$ cat src/rtl/hazard_stall_unit_pkg.sv
// hazard_stall_unit_pkg: shared pipeline encodings for the hazard/stall unit
package hazard_stall_unit_pkg;
  typedef enum logic [1:0] {
    HZ_NONE        = 2'b00,
    HZ_LOAD_USE    = 2'b01,
    HZ_BRANCH_ALU  = 2'b10,
    HZ_BRANCH_LOAD = 2'b11
  } hazard_t;
  typedef enum logic {
    IDLE = 1'b0,
    HOLD = 1'b1
  } state_t;
  localparam logic [4:0] REG_ZERO = 5'd0;
endpackage

$ cat src/rtl/hazard_stall_unit_match.sv
// hazard_match: true when a producer register feeds a source of the IF/ID instruction
module hazard_match
  import hazard_stall_unit_pkg::*;
(
  input  logic [4:0] r,
  input  logic [4:0] rs,
  input  logic [4:0] rt,
  input  logic       uses_rt,
  output logic       match
);
  assign match = (r != REG_ZERO) && ((r == rs) || (uses_rt && (r == rt)));
endmodule

$ cat src/rtl/hazard_stall_unit.sv
// hazard_stall_unit: Mealy load-use/branch hazard detection with a one-cycle HOLD extension.
// Define HAZARD_STALL_COUNT_EN to add the saturating StallCycles counter output.
module hazard_stall_unit
  import hazard_stall_unit_pkg::*;
(
  input  logic        clk,
  input  logic        reset,
  input  logic [4:0]  ID_Rs,
  input  logic [4:0]  ID_Rt,
  input  logic        ID_UsesRt,
  input  logic        ID_Branch,
  input  logic        ID_BranchTaken,
  input  logic        ID_Ex_MemRead,
  input  logic        ID_Ex_RegWrite,
  input  logic [4:0]  ID_Ex_WriteReg,
  input  logic        Ex_Mem_MemRead,
  input  logic [4:0]  Ex_Mem_WriteReg,
`ifdef HAZARD_STALL_COUNT_EN
  output logic [31:0] StallCycles,
`endif
  output logic        PCWrite,
  output logic        IF_IdWrite,
  output logic        ID_ExFlush,
  output logic        IF_IdFlush,
  output logic [1:0]  HazardType
);
  logic m_ex, m_mem, bl2, bl1, ba, lu, stall;
  hazard_t det_type, held_type;
  state_t state;
  hazard_match u_match_ex (
    .r(ID_Ex_WriteReg), .rs(ID_Rs), .rt(ID_Rt), .uses_rt(ID_UsesRt), .match(m_ex)
  );
  hazard_match u_match_mem (
    .r(Ex_Mem_WriteReg), .rs(ID_Rs), .rt(ID_Rt), .uses_rt(ID_UsesRt), .match(m_mem)
  );
  always_comb begin
    bl2 = ID_Branch && ID_Ex_MemRead && m_ex;
    bl1 = ID_Branch && Ex_Mem_MemRead && m_mem;
    ba = ID_Branch && ID_Ex_RegWrite && !ID_Ex_MemRead && m_ex;
    lu = ID_Ex_MemRead && m_ex;
    det_type = (bl2 || bl1) ? HZ_BRANCH_LOAD : ba ? HZ_BRANCH_ALU : lu ? HZ_LOAD_USE : HZ_NONE;
    stall = reset || (state == HOLD) || (det_type != HZ_NONE);
    PCWrite = !stall;
    IF_IdWrite = !stall;
    ID_ExFlush = stall;
    IF_IdFlush = reset || (ID_Branch && ID_BranchTaken && !stall);
    HazardType = reset ? HZ_NONE : (state == HOLD) ? held_type : det_type;
  end
  always_ff @(posedge clk) begin
    if (reset) begin
      state <= IDLE;
      held_type <= HZ_NONE;
    end else if (state == HOLD) begin
      state <= IDLE;
    end else begin
      state <= bl2 ? HOLD : IDLE;
      held_type <= det_type;
    end
  end
`ifdef HAZARD_STALL_COUNT_EN
  always_ff @(posedge clk) begin
    if (reset) StallCycles <= '0;
    else if (stall && (StallCycles != '1)) StallCycles <= StallCycles + 32'd1;
  end
`endif
endmodule

$ cat config.mk
export PLATFORM = ihp-sg13g2
export DESIGN_NAME = hazard_stall_unit
export DESIGN_NICKNAME = d
export VERILOG_FILES = /design/src/rtl/hazard_stall_unit_pkg.sv /design/src/rtl/hazard_stall_unit_match.sv /design/src/rtl/hazard_stall_unit.sv
export SDC_FILE = /design/constraint.sdc
export NUM_CORES = 1
export LEC_CHECK = 0
export BUFFER_PORTS_ARGS = -buffer_cell sg13g2_buf_4
export CORE_AREA = 20 20 83 86
export CTS_CLUSTER_SIZE = 4
export DETAILED_ROUTE_END_ITERATION = 8
export DIE_AREA = 0 0 103 106
export GPL_ROUTABILITY_DRIVEN = 0
export PLACE_DENSITY = 0.48
export SLEW_MARGIN = 10
export SYNTH_ARGS = -nofsm -noshare
export SYNTH_HDL_FRONTEND = slang
export SYNTH_SLANG_ARGS = --single-unit
$ cat constraint.sdc
create_clock -name clk -period 2.6 [get_ports clk]
set_input_delay 0.13 -clock clk [delete_from_list [all_inputs] [get_ports clk]]
set_output_delay 0.13 -clock clk [all_outputs]
set_load 0.01 [all_outputs]
==> results of run 1 <==
==> flip-flops by register name, indices dropped and copies added, names as in the netlist <==
signal / cells
state: 1
held_type: 2
==> cell families after synthesis <==
logic type,count (synthesis),synth area share [%]
buf+inv,7,5.19
compound gates,9,12.7
simple gates,19,24.3
flops,3,19.1
xor+xnor,20,37.7
other cells,1,0.943
==> layer usage <==
metal,GRT usage [%],vias up,part of all wire (%)
Metal1,-,276,-
Metal4,0,0,0
Metal3,6.55,0,57
Metal2,6.80,229,43
Metal5,0,-,0
==> stage by stage <==
stage	std cells	hold WS (ns)	setup WS, ns	util (%)
after floorplan	61	0.190	1.56	-
after global placement	93	0.285	1.30	33.3
after detailed placement	93	0.285	1.30	33.3
after CTS	97	0.148	1.30	34.1
after global routing	97	0.154	1.18	34.1
final	97	0.151	1.33	34.1
==> how the worst max path moves through the flow <==
stage,from,endpoint,slack [ns],cells after the start
detailed placement,ID_Ex_WriteReg[1],HazardType[0],1.30,8
CTS,ID_Ex_WriteReg[1],HazardType[0],1.30,8
finish,ID_Ex_WriteReg[1],HazardType[0],1.33,8
global placement,ID_Ex_WriteReg[1],HazardType[0],1.30,8
floorplan,ID_Ex_WriteReg[1],held_type[0]$_DFF_P_,1.56,6
global route,Ex_Mem_WriteReg[3],HazardType[0],1.18,8
==> layout make-up <==
type,count,area [um^2],area share [%]
inverter,6,32.7,2.54
timing repair buffer,33,479,37.2
clock inverter,1,5.44,0.423
multi-input combinational,48,575,44.6
sequential,3,147,11.4
tie,3,21.8,1.69
clock buffer,3,27.2,2.11
==> power by group <==
part | internal [mW] | switching [mW]
combinational | 0.0389 | 0.0244
clock | 0.0236 | 0.0143
sequential | 0.0637 | 0.000178
==> cell usage after synthesis (all sizes together) <==
| master | instances | area share (%) |
|---|---|---|
| nand3 | 3 | 3.5 |
| inv | 6 | 4.2 |
| nor3 | 3 | 3.5 |
| tiehi | 1 | 0.94 |
| nand2 | 1 | 0.94 |
| a21o | 2 | 3.3 |
| nor2 | 2 | 1.9 |
| a21oi | 2 | 2.4 |
| xor2 | 16 | 30 |
| buf | 1 | 0.94 |
| xnor2 | 4 | 7.5 |
| nor2b | 1 | 1.2 |
| nor4 | 5 | 8.5 |
| and2 | 2 | 2.4 |
| o21ai | 2 | 2.4 |
| a22oi | 2 | 2.8 |
| a221oi | 1 | 1.9 |
| dfrbpq | 3 | 19 |
| nand2b | 2 | 2.4 |
==> worst max-delay path: cells and delay by family <==
| family | cells | cell delay, ns |
|---|---|---|
| xor+xnor | 1 | 0.11 |
| buf+inv | 2 | 0.21 |
| compound gates | 2 | 0.34 |
| simple gates | 3 | 0.35 |
==> flow_summary.ini, run 1 <==
[detailed_routing]
drt_iter0_drc = 26
metal3_wirelength_um = 1400
wl_per_cell_um = 25.1
wl_metal4_um = 0
detail_route.wirelength_um = 2430
drtAntennaViolNets = 0
wl_metal2_um = 1040
avgViaCountPerCell = 5.21
drc_errors = 0
via_count = 505
drt-pass1-iter-count = 2

[sta]
report.final.setup_viol = 0
slew_viol_final = 0
fin_setup_tns_ns = 0
period_share_pct = 48.9
skew_ns = 0.00207
final_hold_viol_count = 0
rsz0062_at_grt = false
slew_headroom_pct = 93.4
finalCriticalPeriod_ns = 1.27
drv_fanout = 0
fmax_mhz = 786
tightest_slew_ns = 0.167

[worst_setup_path]
critical_path_required_ns = 2.47
crit_chain = buf_4, xor2_1, nor4_2, nand3_1, a22oi_1, nand2_1, a221oi_1, buf_4
r2r_start = state$_SDFF_PP0_
crit_path_end_kind = primary output
r2r_cells = 4
timing.rr.end = held_type[0]$_DFF_P_
crit_top_cell = buf_4
arrival_ns = 1.14
crit_type = in -> out
critPathMaxStageDelay_ns = 0.19
crit_slowest_cell = a221oi_1
startpoint_type = input port
cp_max_fo = 3
rrSetupSlack_ns = 1.88

[synthesis]
yosys_warnings = 1
synth_cell_types = 20
netlist_area_um2 = 769
syn_inst = 59
synth-seq-area-share_pct = 19.1
ys_ff_latch = 3
syn_avg_cell_area_um2 = 13.0

[placed_design]
postPlaceCellArea_um2 = 1260
dp_hpwl_um = 2220
io_buffer_count = 33

[cts]
cts.sink_count = 3
numCtsBuffers = 3
cts.path.max_buffers = 2
insertion_delay_ns = 0.14
cts_tree = done
htree_levels = 1
postCtsHoldBufs = 0
root_buffer = buf_2
post-cts-setup-buffers = 0
path_clk_slew_ns = 0.03
cts-resized-gates = 0

[min_path]
holdPathEnd = state$_SDFF_PP0_
holdPathStages = 2
hold_class = in -> reg
hp-start = reset

[power_and_ir_drop]
power_leakage_nw = 164
finalPower_uw = 165
vdd_ir_drop_max_mv = 0.472
powerDensity_nw_per_um2 = 128

[final_layout]
nets = 126
antenna_cells = 0
layout_commonest_cell = buf_4
drive_gt1_share_pct = 38.1
area_delta_synth_final_pct = 67.5
finalInstanceArea_um2 = 1290
final.fill_count = 257
layout_common_cells = buf_4 (33), xor2_1 (16), inv_1 (7), nor4_1 (4), xnor2_1 (4)

[global_routing]
grtUsageTotal_pct = 3.34
grt_max_degree = 7
grt_pass1_wl_um = 3770
overflow = 0
antenna_found_initial = 0
grt_pass1_vias = 584

[floorplanning]
fp-row-count = 16
dieArea_um2 = 10900
core_area_um2 = 3770
dieHeight_um = 106
ios = 34
n_tap_cell = 0
die_x_um = 103
start_util_pct = 20.4

[flow_run]
cap_violations = 0

[run_status]
status = complete, no violations
Power figures use the tool's default switching activity.
==> inputs of run 2 (changes only) <==
clock period = 1.3 ns   (was 2.6 ns; I/O delays follow)
==> run 2 against run 1 <==
  * Routed wire length is 0.94% lower
  * Via count decreased by 4.8%
  * First-iteration DRC count down 7.7%
  * Setup slack worse by 1.2 ns
  * Sequential share of layout area did not move
  * Clock skew grew 0.0011 ns
  * Combinational power is 99% higher
  * Sequential power up 100%
  * Global-route usage decreased by 0.096 points
  * Die area unchanged
  * Core utilization unchanged
  * Register-to-register slack got worse by 1.3 ns
  * Critical endpoint unchanged
  * Largest cell class unchanged
  * Highest routed layer is now Metal4
==> flow_summary.ini, run 2 (same netlist as run 1, synthesis figures left out) <==
[run_status]
status = complete, no violations

[final_layout]
nets = 126
seqCellArea_um2 = 147
layout_commonest_cell = buf_4
multi_input_area_um2 = 575
largest_register_ffs = 2
finalInstanceArea_um2 = 1290
regMostFlops = held_type
drive_gt1_share_pct = 38.1
area_delta_synth_final_pct = 67.5
largest_registers = held_type x2, state x1
layout_common_cells = buf_4 (33), xor2_1 (16), inv_1 (7), nor4_1 (4), xnor2_1 (4)
final.fill_count = 258
antenna_cells = 0

[global_routing]
grt_max_degree = 7
overflow = 0
grtUsageTotal_pct = 3.25
grt_pass1_vias = 570
antenna_found_initial = 0
grt_pass1_wl_um = 3690

[sta]
fin_setup_tns_ns = 0
drv_fanout = 0
slew_headroom_pct = 93.6
finalCriticalPeriod_ns = 1.14
skew_ns = 0.00320
rsz0062_at_grt = false
tightest_slew_ns = 0.160
fmax_mhz = 880
slew_viol_final = 0
report.final.setup_viol = 0
period_share_pct = 87.5
final_hold_viol_count = 0

[cts]
numCtsBuffers = 3
path_clk_slew_ns = 0.03
cts-resized-gates = 0
cts.sink_count = 3
post-cts-setup-buffers = 0
postCtsHoldBufs = 0
cts.path.max_buffers = 2
root_buffer = buf_2
insertion_delay_ns = 0.14
htree_levels = 1
cts_tree = done

[floorplanning]
fp-row-count = 16
dieHeight_um = 106
ios = 34
start_util_pct = 20.4
core_area_um2 = 3770
dieArea_um2 = 10900
n_tap_cell = 0
die_x_um = 103

[min_path]
holdPathStages = 2
holdPathEnd = state$_SDFF_PP0_
hold_class = in -> reg
hp-start = reset

[detailed_routing]
drt-pass1-iter-count = 4
drtAntennaViolNets = 0
detail_route.wirelength_um = 2410
drc_errors = 0
wl_metal4_um = 11
wl_metal2_um = 1030
drt_iter0_drc = 24
wl_per_cell_um = 24.9
metal3_wirelength_um = 1370
via_count = 481
avgViaCountPerCell = 4.96

[worst_setup_path]
timing.rr.end = held_type[0]$_DFF_P_
crit_chain = buf_4, xor2_1, nor4_2, nand3_1, a22oi_1, nand2_1, a221oi_1, buf_4
rrSetupSlack_ns = 0.60
timing.critical_path.buf_inv = 2
crit_path_end_kind = primary output
arrival_ns = 1.07
r2r_cells = 4
crit_slowest_cell = a221oi_1
crit_family = simple AND/OR/NAND/NOR gates
critical_path_required_ns = 1.24
crit_top_cell = buf_4
crit_type = in -> out
cp_max_fo = 3
r2r_start = state$_SDFF_PP0_
critPathMaxStageDelay_ns = 0.19
startpoint_type = input port

[flow_run]
cap_violations = 0

[placed_design]
dp_hpwl_um = 2230
postPlaceCellArea_um2 = 1260
io_buffer_count = 33

[power_and_ir_drop]
finalPower_uw = 330
powerDensity_nw_per_um2 = 257
vdd_ir_drop_max_mv = 0.770
power_leakage_nw = 164
-- run 2: cell counts in the layout (fill, tap and decap cells not counted) --
No cell type changed its count.
-- run 2: worst register-to-register path: stages (launching register included) --
cell,delay [ns]
dfrbpq_1,0.20
inv_1,0.05
o21ai_1,0.07
inv_1,0.06
a221oi_1,0.16
-- run 2: report_power, final --
| part | internal, mW | switching, mW |
|---|---|---|
| registers | 0.127 | 0.000329 |
| clock network | 0.0472 | 0.0290 |
| logic | 0.0777 | 0.0487 |
-- run 2: worst max path at each step --
stage | start | end | depth (start not counted) | slack, ns
CTS | ID_Ex_WriteReg[1] | HazardType[0] | 8 | 0.13
global placement | ID_Ex_WriteReg[1] | HazardType[0] | 8 | 0.13
detailed placement | ID_Ex_WriteReg[1] | HazardType[0] | 8 | 0.14
global route | Ex_Mem_WriteReg[3] | HazardType[0] | 8 | 0.03
finish | ID_Ex_WriteReg[1] | HazardType[0] | 8 | 0.16
floorplan | ID_Ex_WriteReg[1] | held_type[0]$_DFF_P_ | 6 | 0.33
-- run 2: layout make-up --
cell class | count | area share (%)
multi-input cells | 48 | 44.6
repair buffers | 33 | 37.2
flip-flops and latches | 3 | 11.4
inverters | 6 | 2.54
clock buffers | 3 | 2.11
tie cells | 3 | 1.69
clock inverters | 1 | 0.423
-- run 2: metal layers --
layer	GRT usage (%)	vias up	share of wire [%]
Metal1	-	276	-
Metal2	6.62	199	43
Metal5	0	-	0
Metal4	0	0	0.46
Metal3	6.35	6	57
-- run 2: stage by stage --
stage | hold WS (ns) | cells | utilization (%) | setup WS [ns]
5_1_grt | 0.0900 | 97 | 34.1 | 0.0259
6_report | 0.0921 | 97 | 34.1 | 0.163
3_5_place_dp | 0.235 | 93 | 33.3 | 0.139
2_1_floorplan | 0.125 | 61 | - | 0.325
3_3_place_gp | 0.232 | 93 | 33.3 | 0.127
4_1_cts | 0.0873 | 97 | 34.1 | 0.134
==> inputs of run 3 (changes only) <==
PLACE_DENSITY = 0.49   (was 0.48)
clock period = 1 ns   (was 1.3 ns; I/O delays follow)
==> run 3 against run 2 <==
  * The flow now finishes with violations (negative setup slack)
  * First-iteration DRC count is 63% lower
  * Largest power group is now combinational logic
  * Critical path depth is the same
  * Core utilization grew 5.9 points
  * Routed wire length up 11%
  * Critical path type unchanged
  * Final area up 17%
  * Global-route usage increased by 0.35 points
  * Critical endpoint unchanged
  * Setup slack worse by 0.26 ns
==> flow_summary.ini, run 3 (same netlist as run 1, synthesis figures left out) <==
[detailed_routing]
detail_route.wirelength_um = 2680
drt_iter0_drc = 9
via_count = 544
drtAntennaViolNets = 0
wl_per_cell_um = 24.4
avgViaCountPerCell = 4.95
wl_metal4_um = 26
drc_errors = 0
drt-pass1-iter-count = 4
wl_metal2_um = 1280
metal3_wirelength_um = 1370

[worst_setup_path]
crit_slowest_cell = a221oi_1
startpoint_type = input port
r2r_start = state$_SDFF_PP0_
critPathMaxStageDelay_ns = 0.20
crit_type = in -> out
cp_max_fo = 3
arrival_ns = 1.04
crit_top_cell = buf_4
crit_family = compound AO/OA/AOI/OAI gates
timing.critical_path.buf_inv = 2
critical_path_required_ns = 0.95
timing.rr.end = held_type[0]$_DFF_P_
r2r_cells = 5
crit_chain = buf_4, xor2_1, nor4_2, nand3_1, a22oi_1, nand2_2, a221oi_1, buf_4
rrSetupSlack_ns = 0.17
crit_path_end_kind = primary output

[min_path]
holdPathEnd = state$_SDFF_PP0_
holdPathStages = 2
hold_class = in -> reg
hp-start = reset

[power_and_ir_drop]
switchingPower_uw = 111
powerDensity_nw_per_um2 = 306
clkPwrFrac_pct = 21.6
power_leakage_nw = 152
finalPower_uw = 463
swShare_pct = 24.1
seqPwrFrac_pct = 35.9
pwr-share-comb_pct = 42.6
intPower_uw = 351
vdd_ir_drop_max_mv = 2.57

[sta]
report.final.setup_viol = 6
skew_ns = 0.000887
finalCriticalPeriod_ns = 1.09
fmax_mhz = 914
tightest_slew_ns = 0.181
slew_viol_final = 0
fin_setup_tns_ns = -0.298
period_share_pct = 109
final_hold_viol_count = 0
slew_headroom_pct = 92.8
fin_ws_ns = -0.0945
rsz0062_at_grt = true
drv_fanout = 0

[cts]
cts.sink_count = 3
postCtsHoldBufs = 0
insertion_delay_ns = 0.14
cts_tree = done
path_clk_slew_ns = 0.03
cts.path.max_buffers = 2
numCtsBuffers = 3
htree_levels = 1
root_buffer = buf_2

[run_status]
status = finished, violations left
violations = negative setup slack

[global_routing]
grtUsageTotal_pct = 3.59
antenna_found_initial = 0
grt_max_degree = 7
grt_pass1_vias = 629
overflow = 0
grt_pass1_wl_um = 4160

[floorplanning]
start_util_pct = 20.4
die_x_um = 103
dieArea_um2 = 10900
fp-row-count = 16
core_area_um2 = 3770
n_tap_cell = 0
dieHeight_um = 106
ios = 34

[placed_design]
io_buffer_count = 33

[flow_run]
cap_violations = 0

[final_layout]
largest_register_ffs = 2
largest_registers = held_type x2, state x1
regMostFlops = held_type
layout_commonest_cell = buf_4
antenna_cells = 0
final.fill_count = 251
nets = 139
drive_gt1_share_pct = 40.0
layout_common_cells = buf_4 (29), xor2_1 (16), buf_1 (13), inv_1 (7), xnor2_1 (4)
area_delta_synth_final_pct = 96.2
[run 3: worst max-delay path by stage]
stage / cells past startpoint / slack [ns] / start / to
CTS: 8 / -0.09 / ID_Ex_WriteReg[0] / HazardType[0]
global route: 8 / -0.17 / ID_Ex_WriteReg[0] / HazardType[0]
global placement: 8 / -0.13 / ID_Ex_WriteReg[1] / HazardType[0]
floorplan: 6 / 0.04 / ID_Ex_WriteReg[1] / held_type[0]$_DFF_P_
finish: 8 / -0.09 / ID_Rt[3] / HazardType[0]
detailed placement: 8 / -0.14 / ID_Ex_WriteReg[1] / HazardType[0]
[run 3: routing by layer]
metal / up-vias / GRT usage, % / part of all wire, %
Metal3: 9 / 6.39 / 51
Metal5: - / 0 / 0
Metal2: 234 / 8.23 / 48
Metal4: 0 / 0 / 0.97
Metal1: 301 / - / -
[run 3: power by group through the flow]
stage | logic [mW] | clock network [mW] | registers, mW
floorplan | 0.0639 | 0 | 0.167
global placement | 0.170 | 0 | 0.167
detailed placement | 0.170 | 0 | 0.167
CTS | 0.185 | 0.101 | 0.166
global route | 0.212 | 0.109 | 0.166
finish | 0.197 | 0.0998 | 0.166
[run 3: area by class of cell]
class,count,area [um^2],area share [%]
Clock inverter,1,5.44,0.361
Inverter,6,32.7,2.16
Sequential cell,3,147,9.74
Tie cell,3,21.8,1.44
Timing Repair Buffer,46,653,43.3
Clock buffer,3,27.2,1.80
Multi-Input combinational cell,48,622,41.2
[run 3: through the flow]
stage	cell area, um^2	hold slack (ns)	util [%]	cells	worst slack [ns]
finish	1510	0.0761	40.0	110	-0.0945
global route	1510	0.0792	40.0	110	-0.170
global placement	1310	0.213	34.6	100	-0.131
floorplan	784	0.110	-	61	0.0404
CTS	1440	0.0696	38.3	109	-0.0886
detailed placement	1310	0.211	34.6	100	-0.138
[run 3: worst reg2reg max path: stages, from the launching register on]
cell and delay, ns:
dfrbpq_1 0.21, inv_1 0.06, o21ai_1 0.09, inv_1 0.06, a221oi_1 0.18, buf_1 0.11
[run 3: repair_timing]
item                                    4_1_cts  5_1_grt
endpoints found under the setup margin        6        8
gates cloned                                  0        0
pin swaps                                     6        7
setup buffers                                 5        3
gates resized for setup                       5        8
